===== src/rtl/mem_port_sequencer.sv =====
// Serialises 32-bit word loads/stores from two requesters (A, B) into
// big-endian byte accesses on the external memory's single 8-bit data port.
module mem_port_sequencer #(
  parameter int ADDR_W = 8,
  parameter bit RR     = 1'b1
) (
  input  logic              clk,
  input  logic              rst_n,
  input  logic              a_req,
  input  logic              a_we,
  input  logic [ADDR_W-1:0] a_addr,
  input  logic [31:0]       a_wdata,
  output logic              a_done,
  output logic [31:0]       a_rdata,
  input  logic              b_req,
  input  logic              b_we,
  input  logic [ADDR_W-1:0] b_addr,
  input  logic [31:0]       b_wdata,
  output logic              b_done,
  output logic [31:0]       b_rdata,
  output logic [ADDR_W-1:0] mem_addr,
  output logic [7:0]        mem_w,
  output logic              mem_wen,
  input  logic [7:0]        mem_r
);

  typedef enum logic [1:0] {IDLE, RD, WR, DONE} state_t;

  state_t            state_q;
  logic [2:0]        cnt_q;
  logic [ADDR_W-3:0] base_q;
  logic [31:0]       wdata_q;
  logic [23:0]       shadow_q;
  logic              gnt_b_q;
  logic              last_b_q;
  logic [ADDR_W-1:0] mem_addr_q;
  logic [7:0]        mem_w_q;
  logic              mem_wen_q;
  logic              a_done_q;
  logic              b_done_q;
  logic [31:0]       a_rdata_q;
  logic [31:0]       b_rdata_q;

  logic              gnt_b_d;
  logic              sel_we_d;
  logic [ADDR_W-3:0] sel_base_d;
  logic [31:0]       sel_wdata_d;
  logic [1:0]        nxt_off_d;
  logic [7:0]        nxt_lane_d;
  logic [31:0]       rd_word_d;
  logic              addr_lsb_unused;

  // Accesses are always word-aligned, so the byte-offset address bits are dropped.
  assign addr_lsb_unused = ^{a_addr[1:0], b_addr[1:0]};

  always_comb begin
    gnt_b_d = b_req;
    if (a_req && b_req) begin
      gnt_b_d = RR ? !last_b_q : 1'b0;
    end
    sel_we_d    = gnt_b_d ? b_we : a_we;
    sel_base_d  = gnt_b_d ? b_addr[ADDR_W-1:2] : a_addr[ADDR_W-1:2];
    sel_wdata_d = gnt_b_d ? b_wdata : a_wdata;
    nxt_off_d   = cnt_q[1:0] + 2'd1;
    case (nxt_off_d)
      2'd0:    nxt_lane_d = wdata_q[31:24];
      2'd1:    nxt_lane_d = wdata_q[23:16];
      2'd2:    nxt_lane_d = wdata_q[15:8];
      default: nxt_lane_d = wdata_q[7:0];
    endcase
    rd_word_d = {shadow_q, mem_r};
  end

  // mem_r lags mem_addr by one edge, so RD runs one cycle longer than WR
  // and the final byte goes straight from mem_r into rdata.
  always_ff @(posedge clk or negedge rst_n) begin
    if (!rst_n) begin
      state_q    <= IDLE;
      cnt_q      <= 3'd0;
      base_q     <= '0;
      wdata_q    <= '0;
      shadow_q   <= '0;
      gnt_b_q    <= 1'b0;
      last_b_q   <= 1'b1;
      mem_addr_q <= '0;
      mem_w_q    <= '0;
      mem_wen_q  <= 1'b0;
      a_done_q   <= 1'b0;
      b_done_q   <= 1'b0;
      a_rdata_q  <= '0;
      b_rdata_q  <= '0;
    end else begin
      case (state_q)
        IDLE: begin
          mem_wen_q <= 1'b0;
          if (a_req || b_req) begin
            gnt_b_q    <= gnt_b_d;
            last_b_q   <= gnt_b_d;
            base_q     <= sel_base_d;
            wdata_q    <= sel_wdata_d;
            cnt_q      <= 3'd0;
            mem_addr_q <= {sel_base_d, 2'b00};
            if (sel_we_d) begin
              state_q   <= WR;
              mem_wen_q <= 1'b1;
              mem_w_q   <= sel_wdata_d[31:24];
            end else begin
              state_q <= RD;
            end
          end
        end
        RD: begin
          case (cnt_q)
            3'd1:    shadow_q[23:16] <= mem_r;
            3'd2:    shadow_q[15:8]  <= mem_r;
            3'd3:    shadow_q[7:0]   <= mem_r;
            default: ;
          endcase
          if (cnt_q == 3'd4) begin
            state_q <= DONE;
            if (gnt_b_q) begin
              b_done_q  <= 1'b1;
              b_rdata_q <= rd_word_d;
            end else begin
              a_done_q  <= 1'b1;
              a_rdata_q <= rd_word_d;
            end
          end else begin
            cnt_q <= cnt_q + 3'd1;
            if (cnt_q != 3'd3) begin
              mem_addr_q <= {base_q, nxt_off_d};
            end
          end
        end
        WR: begin
          if (cnt_q == 3'd3) begin
            state_q   <= DONE;
            mem_wen_q <= 1'b0;
            if (gnt_b_q) begin
              b_done_q <= 1'b1;
            end else begin
              a_done_q <= 1'b1;
            end
          end else begin
            cnt_q      <= cnt_q + 3'd1;
            mem_addr_q <= {base_q, nxt_off_d};
            mem_w_q    <= nxt_lane_d;
          end
        end
        DONE: begin
          a_done_q <= 1'b0;
          b_done_q <= 1'b0;
          state_q  <= IDLE;
        end
        default: state_q <= IDLE;
      endcase
    end
  end

  assign a_done   = a_done_q;
  assign b_done   = b_done_q;
  assign a_rdata  = a_rdata_q;
  assign b_rdata  = b_rdata_q;
  assign mem_addr = mem_addr_q;
  assign mem_w    = mem_w_q;
  assign mem_wen  = mem_wen_q;

endmodule


===== config.mk =====
export PLATFORM = asap7
export DESIGN_NAME = mem_port_sequencer
export DESIGN_NICKNAME = d
export VERILOG_FILES = /design/src/rtl/mem_port_sequencer.sv
export SDC_FILE = /design/constraint.sdc
export NUM_CORES = 1
export LEC_CHECK = 0
export BUFFER_PORTS_ARGS = -buffer_cell BUFx2_ASAP7_75t_R
export CAP_MARGIN = 5
export CORE_MARGIN = 1
export CORE_UTILIZATION = 51
export CORNER = TC
export CTS_CLUSTER_SIZE = 12
export DETAILED_ROUTE_END_ITERATION = 7
export PLACE_DENSITY = 0.82
export SLEW_MARGIN = 20
export SYNTH_ARGS = -nofsm -noshare
export SYNTH_HDL_FRONTEND = slang
export SYNTH_SLANG_ARGS = --single-unit

===== constraint.sdc =====
# times in ps, capacitances in fF
create_clock -name clk -period 290 [get_ports clk]
set_clock_uncertainty 15 [all_clocks]
set_input_delay 43.5 -clock clk [delete_from_list [all_inputs] [get_ports clk]]
set_output_delay 43.5 -clock clk [all_outputs]
set_load 3 [all_outputs]

Word level (Yosys, flattened, before mapping):

Index checks and enable logic that the tools add are counted.

* add/subtract/negate cells: 2
* bitwise operators: 1
* mux-type cells: 35
* equal/unequal tests: 17
* reductions and logical operators: 20

Operator list (number)
* $mux W8: 7
* $pmux W8 S3: 2
* $mux W32: 1
* $pmux W8 S2: 1
* $ne A2 B2 Y1 const B: 7
* $reduce_and A3 Y1: 4
* $mux W1: 11
* $reduce_and A2 Y1: 5
* $mux W3: 3
* $pmux W3 S3: 1
* $mux W2: 4
* $pmux W2 S4: 1
* $reduce_and A4 Y1: 2
* $eq A2 B2 Y1 const B: 3
* $eq A3 B2 Y1 const B: 2
* $mux W6: 1
* $pmux W1 S3: 2
* $reduce_bool A3 Y1: 2
* $reduce_and A5 Y1: 1
* $eq A2 B1 Y1 const B: 2
* $logic_not A2 Y1: 2
* $add A3 B1 Y3 const B: 1
* $eq A3 B1 Y1 const B: 1
* $eq A3 B3 Y1 const B: 1
* other kinds (8): 8

* output and inout port bits: 83
* input bits: 94
* word-level logic and storage cells: 91
* bits in registers: 152

Depth between registers and ports, before layout:

Gate-level depths: netlist of the first run.

* depth in word-level cells: 6
* mapped depth: 7
* depth with buffers taken out: 5

Worst setup path after synthesis of the first run:

No wires, ideal clock.

* path kind: register -> register
* from: register cnt_q[1]
* to: register cnt_q[2]
* arrival time: 253.0 ps
* setup time: 18.8 ps
* stages on the path, launching flop included: 7
* setup slack: 3.2 ps
* clock period less this slack: 286.8 ps
* buffers on the path: 1
* required time: 256.2 ps
* cell sequence: DFFASRHQNx1 INVx4 OR4x1 OA211x2 BUFx12f OAI21x1 AO21x2

* word-level cells in the longest chain between the ends: 3
* elaborated cells between the ends (all ways): 9
* those cells by class: add/sub (1); eq/ne (4); mux (3); reduce/logical (1)

Ends and longest elaborated chain
* start, declared: RTL line 30 `logic [2:0] cnt_q;`
* start signal, assigned: RTL line 129 `cnt_q <= cnt_q + 3'd1;`
* start signal, assigned: RTL line 145 `cnt_q <= cnt_q + 3'd1;`
* $add A3 B1 Y3 (tied with other cells): RTL line 129, 145
* $mux W3 (tied with other cells): RTL line 136 `if (cnt_q == 3'd3) begin`
* $pmux W3 S3 or $reduce_and A4 Y1 (tied branches)

Parallel ways exist; a longest one is shown, timed or not. The select of a mux whose other input is x is not followed.
A chain may end at the register's enable or synchronous reset.

Final worst setup path of the first run:

* from: register last_b_q
* to: register wdata_q[1]

* word-level cells in the longest chain between the ends: 3

Ends and longest elaborated chain
* start, declared: RTL line 35 `logic last_b_q;`
* start signal, assigned: RTL line 98 `last_b_q <= gnt_b_d;`
* $logic_not A1 Y1: RTL line 59 `gnt_b_d = RR ? !last_b_q : 1'b0;`
* $mux W1: RTL line 58 `if (a_req && b_req) begin`
* $mux W32: RTL line 63 `sel_wdata_d = gnt_b_d ? b_wdata : a_wdata;`
* end signal, assigned: RTL line 100 `wdata_q <= sel_wdata_d;`
* end, declared: RTL line 32 `logic [31:0] wdata_q;`

No other way between the ends.

==> flow_summary.json, run 1 <==
{
  "status": "finished, final reports clean",
  "max_freq_mhz": 3450,
  "ys_top_cells_by_area": "DFFASRHQNx1 51%, NAND2x1 9.2%, OA21x2 7.9%, OA211x2 5.8%, INVx1 5.0%",
  "drt-m2-wl_um": 819,
  "die_width_um": 16.9,
  "track_usage": 0.114,
  "crit_arrival_ps": 340,
  "grt_max_degree": 55,
  "ys.flop_type": "DFFASRHQNx1",
  "drt_iter0_drc": 194,
  "boundaryPins": 177,
  "cts.sinks": 152,
  "wl_per_cell_um": 1.94,
  "avgSynthCellArea_um2": 0.145,
  "vias": 9073,
  "via_per_inst": 6.63,
  "synth_warnings": 1,
  "drt_pre_antenna_iters": 4,
  "seq_area_frac_synth": 0.510,
  "rsz0062_at_grt": "true",
  "min_path_type": "in2reg",
  "critPathMaxFanout": 54,
  "first_global_vias": 8364,
  "maxSlewViolCount": 0,
  "start_util": 0.522,
  "worst_slew_pin_slew_ps": 147,
  "dp.cells": 1210,
  "yosysUniqueCellTypes": 32,
  "syn2layout_area_growth_pct": 34.3,
  "die_h_um": 16.9,
  "synth_top_area_cell": "DFFASRHQNx1",
  "overflow": 0,
  "clk_pin_slew_ps": 19,
  "hold_ws_ps": 0.790,
  "n_antenna_cell": 0,
  "vdd_drop_max_mv": 7.25,
  "hp-start": "a_wdata[8]",
  "numCtsBuffers": 17,
  "totalPowerFinal_mw": 3.61,
  "final_antenna_net_count": 0,
  "coreArea_um2": 217,
  "finalSetupViolCount": 0,
  "place.gp.congestion": 0.584,
  "setup_tns_ps": 0,
  "fp.dieArea_um2": 285,
  "relSlewSlack": 0.541,
  "rrSetupSlack_ps": 0.4,
  "power.density_nw_per_um2": 23700,
  "dpl_cell_area_um2": 136,
  "path_class": "reg2reg",
  "htreeDepth": 4,
  "wl_m3_um": 1370,
  "synthesis.area_um2": 113,
  "port_buffers": 172,
  "hpwl_um": 1820,
  "multi_input_area_um2": 45.3,
  "syn_inst": 780,
  "async_reset_ff_frac": 1.00,
  "r2r_start": "last_b_q",
  "rr_worst_depth": 6,
  "nNetsFinal": 1341,
  "reg2reg_to": "wdata_q[1]",
  "drc": 0,
  "row_count": 54,
  "fin_crit_sh": 0.999,
  "synth.most_common_cell": "DFFASRHQNx1",
  "grt_pass1_wl_um": 4180,
  "drt_wl_total_um": 2650,
  "min_period_ps": 290,
  "cp-start-kind": "register",
  "hold-path-cell-count": 5,
  "drv_cap": 0,
  "drive_gt1_frac": 0.448,
  "root_buffer": "BUFx4",
  "synth.top_cell.area_share": 0.510,
  "p_leak_nw": 111,
  "crit_path_end_kind": "register",
  "dr_wl_m4_um": 383,
  "min_to": "wdata_q[8]",
  "final_cells": 1368,
  "timing.final.hold_violations": 0,
  "nFillCells": 977,
  "regArea_um2": 57.6,
  "crit_required_ps": 340,
  "clk_latency_ps": 86,
  "clockBufferDepth": 2,
  "synth-seq-cells": 152,
  "yosys-top-cells-count": "152 x DFFASRHQNx1, 128 x INVx1, 119 x NAND2x1, 88 x OA21x2, 57 x AO21x1",
  "cts_tree": "built",
  "final_cell_area_um2": 152
}
==> how the worst max path moves through the flow <==
stage	startpoint	end	slack [ps]
finish	last_b_q	wdata_q[1]	0.4
global route	state_q[0]	wdata_q[3]	-2
CTS	cnt_q[0]	b_rdata[24]	0.1
detailed placement	cnt_q[0]	b_rdata[24]	2
global placement	cnt_q[0]	b_rdata[27]	7
floorplan	cnt_q[1]	cnt_q[2]	3
==> layout by cell type, fill, tap and decap left out, types with 4 or more instances in the layout <==
cell type,count
BUFx3,32
TIEHIx1,152
AO21x2,7
NAND2x2,4
BUFx2,291
BUFx6f,20
AO221x1,8
DFFASRHQNx1,152
BUFx10,18
OA21x2,88
OR3x1,9
OR4x1,4
INVx1,128
AO21x1,57
NOR2x1,9
AOI21x1,32
NAND2x1,119
OA211x2,56
OAI21x1,8
AND4x1,10
AND2x2,17
==> flip-flops by register name (all words and copies together), names as in the netlist <==
register and cells:
base_q 6, gnt_b_q 1, cnt_q 3, last_b_q 1
wdata_q 32, a_rdata 32, b_rdata 32, a_done 1
state_q 2, mem_w 8, mem_wen 1, mem_addr 8
shadow_q 24, b_done 1
==> through the flow <==
| stage | utilization | worst slack [ps] |
|---|---|---|
| after floorplan | - | 3.23 |
| after global placement | 0.630 | 6.53 |
| after detailed placement | 0.630 | 2.03 |
| after CTS | 0.697 | 0.124 |
| after global routing | 0.702 | -1.92 |
| final | 0.702 | 0.368 |
==> cell families after synthesis <==
| logic type | after synthesis | share of synthesized area |
|---|---|---|
| other cells | 1 | 0.000387 |
| simple gates | 182 | 0.146 |
| buf+inv | 179 | 0.0897 |
| flops | 152 | 0.510 |
| compound gates | 263 | 0.250 |
| xor+xnor | 3 | 0.00426 |
==> power breakdown <==
| group | internal, mW | switching, mW | total (mW) |
|---|---|---|---|
| Clock | 0.297 | 0.275 | 0.572 |
| Sequential | 1.05 | 0.200 | 1.25 |
| Combinational | 0.883 | 0.905 | 1.79 |
==> per-layer routing <==
layer  up-vias  global-route usage  part of all wire
M4          99              0.0422              0.14
M5           0              0.0273             0.030
M6           0                   0                 0
M1        3336                   -                 -
M7           -                   0                 0
M3         765               0.242              0.52
M2        4873               0.247              0.31
==> worst max-delay path: stages, from the launching register on <==
cell         delay [ps]
DFFASRHQNx1          70
OAI21x1              30
BUFx12               39
NAND2x1              16
OA211x2              40
AOI21x1              13
BUFx2                20
==> area by class of cell <==
class | count | share of cell area
clock buffer | 19 | 0.0249
clock inverter | 13 | 0.0143
inverter | 129 | 0.0374
multi-input combinational | 448 | 0.299
sequential | 152 | 0.379
tap | 108 | 0.0207
tie | 152 | 0.0438
timing repair buffer | 347 | 0.181
==> what timing repair did <==
| action | in CTS | in global routing |
|---|---|---|
| endpoints found under the setup margin | 5 | 50 |
| gates resized for setup | 0 | 7 |
| setup buffers | 1 | 5 |
| endpoints found under the hold margin | 112 | 4 |
| hold buffers | 116 | 4 |
| pin swaps | 0 | 1 |
| gates cloned | 0 | 0 |
No activity file was read; power rests on OpenSTA's default activity.
==> run 2: changes to the inputs <==
--- a/config.mk
+++ b/config.mk
@@ -13,6 +13,7 @@
 export CTS_CLUSTER_SIZE = 12
 export DETAILED_ROUTE_END_ITERATION = 7
 export PLACE_DENSITY = 0.82
+export RECOVER_POWER = 100
 export SLEW_MARGIN = 20
 export SYNTH_ARGS = -nofsm -noshare
 export SYNTH_HDL_FRONTEND = slang
==> run 2 against run 1 <==
Clock power about the same. Combinational power about the same. Utilization down 0.13 points. Global-route usage unchanged. Final area down 0.18%. Sequential share of layout area up 0.069 points. Critical endpoint is now wdata_q[3]. Largest cell class unchanged. Largest power group unchanged.
==> flow_summary.json, run 2 (synthesis gave the netlist of run 1 again) <==
{
  "clockBufferDepth": 2,
  "place.gp.congestion": 0.584,
  "root_buffer": "BUFx4",
  "port_buffers": 172,
  "nNetsFinal": 1341,
  "wl_per_cell_um": 1.93,
  "worst_path_max_delay_cell": "DFFASRHQNx1",
  "final_cell_area_um2": 152,
  "final_antenna_net_count": 0,
  "track_usage": 0.114,
  "boundaryPins": 177,
  "die_h_um": 16.9,
  "rsz0062_at_grt": "true",
  "drt_wl_total_um": 2650,
  "cts_tree": "built",
  "htreeDepth": 4,
  "n_antenna_cell": 0,
  "dpl_cell_area_um2": 136,
  "power.density_nw_per_um2": 23800,
  "critPathMaxFanout": 26,
  "hpwl_um": 1820,
  "setup_slack_ps": 1.23,
  "p_leak_nw": 110,
  "worst_slew_pin_slew_ps": 151,
  "fin_crit_sh": 0.996,
  "overflow": 0,
  "drc": 0,
  "cts.sinks": 152,
  "timing.final.hold_violations": 0,
  "drt_pre_antenna_iters": 4,
  "critical-path-max-stage-delay_ps": 70,
  "row_count": 54,
  "relSlewSlack": 0.528,
  "clk_pin_slew_ps": 19,
  "grt_pass1_wl_um": 4180,
  "final_cell_mix": "297 x BUFx2, 152 x DFFASRHQNx1, 152 x TIEHIx1, 128 x INVx1, 119 x NAND2x1",
  "fp.dieArea_um2": 285,
  "final_cells": 1368,
  "cp-start-kind": "register",
  "start_util": 0.522,
  "max_freq_mhz": 3460,
  "die_width_um": 16.9,
  "grt_max_degree": 55,
  "place_ws_ps": 2.03,
  "setup_tns_ps": 0,
  "min_path_type": "in2reg",
  "drv_cap": 0,
  "syn2layout_area_growth_pct": 34.1,
  "numCtsBuffers": 17,
  "final_common_cell": "BUFx2",
  "first_global_vias": 8364,
  "finalSetupViolCount": 0,
  "crit_arrival_ps": 337,
  "clk_latency_ps": 86,
  "status": "finished, final reports clean",
  "drive_gt1_frac": 0.448,
  "crit_path_cell_trace": "BUFx6f, AND2x4, AND2x6, OA211x2, BUFx2, AOI21x1",
  "maxSlewViolCount": 0,
  "vias": 9034,
  "path_class": "reg2reg",
  "coreArea_um2": 217,
  "min_period_ps": 289,
  "drt_iter0_drc": 232,
  "vdd_drop_max_mv": 7.25,
  "crit_required_ps": 339,
  "crit_path_end_kind": "register",
  "dp.cells": 1210,
  "via_per_inst": 6.60
}
==> run 2: final timing paths <==
check                           depth (start not counted)     endpoint   startpoint  slack (ps)
worst min-delay path                                    5   wdata_q[8]   a_wdata[8]         0.5
max in group asynchronous                               4     last_b_q        rst_n         149
worst min register to register                          1  mem_addr[0]  mem_addr[0]          42
worst max-delay path                                    6   wdata_q[3]   state_q[0]           1
min in group asynchronous                               4  mem_addr[4]        rst_n          17
worst max register to register                          6   wdata_q[3]   state_q[0]           1
==> run 2: area by class of cell <==
| class | instances | area (µm²) |
|---|---|---|
| fill | 981 | 64.9 |
| inverter | 129 | 5.69 |
| multi-input combinational | 448 | 45.3 |
| clock buffer | 19 | 3.78 |
| tie | 152 | 6.65 |
| sequential | 152 | 57.6 |
| timing repair buffer | 347 | 27.2 |
| tap | 108 | 3.15 |
| clock inverter | 13 | 2.17 |
==> run 2: worst max-delay path, delay by kind of cell (launching register included) <==
kind	cells	cell delay [ps]
AO/OA/AOI/OAI	2	59
buffers and inverters	2	51
AND/OR/NAND/NOR	2	62
flip-flops	1	70
==> run 2: layer usage <==
layer / global-route usage / wire length (µm) / vias to the layer above / share of wire
M1: - / - / 3336 / -
M2: 0.247 / 823 / 4880 / 0.31
M3: 0.242 / 1370 / 711 / 0.52
M4: 0.0422 / 367 / 107 / 0.14
M5: 0.0273 / 82 / 0 / 0.031
M6: 0 / 0 / 0 / 0
M7: 0 / 0 / - / 0
==> run 2: through the flow <==
step	hold slack, ps	power [mW]	utilization
3_5_place_dp	42.2	2.94	0.630
5_1_grt	0.244	3.72	0.700
6_report	0.531	3.61	0.700
2_1_floorplan	1.83	2.55	-
3_3_place_gp	41.7	2.91	0.630
4_1_cts	0.275	3.58	0.697
==> run 2: where the power goes <==
part           leakage (nW)  switching, mW  internal (mW)
clock network          7.28          0.274          0.297
registers              26.1          0.200           1.05
logic                  76.9          0.905          0.882
==> run 2: what timing repair did <==
action	4_1_cts	5_1_grt
endpoints found under the setup margin	5	50
setup buffers	1	5
resized for setup	0	7
hold buffers	116	4
hold endpoints to repair	112	4
pin swaps	0	1
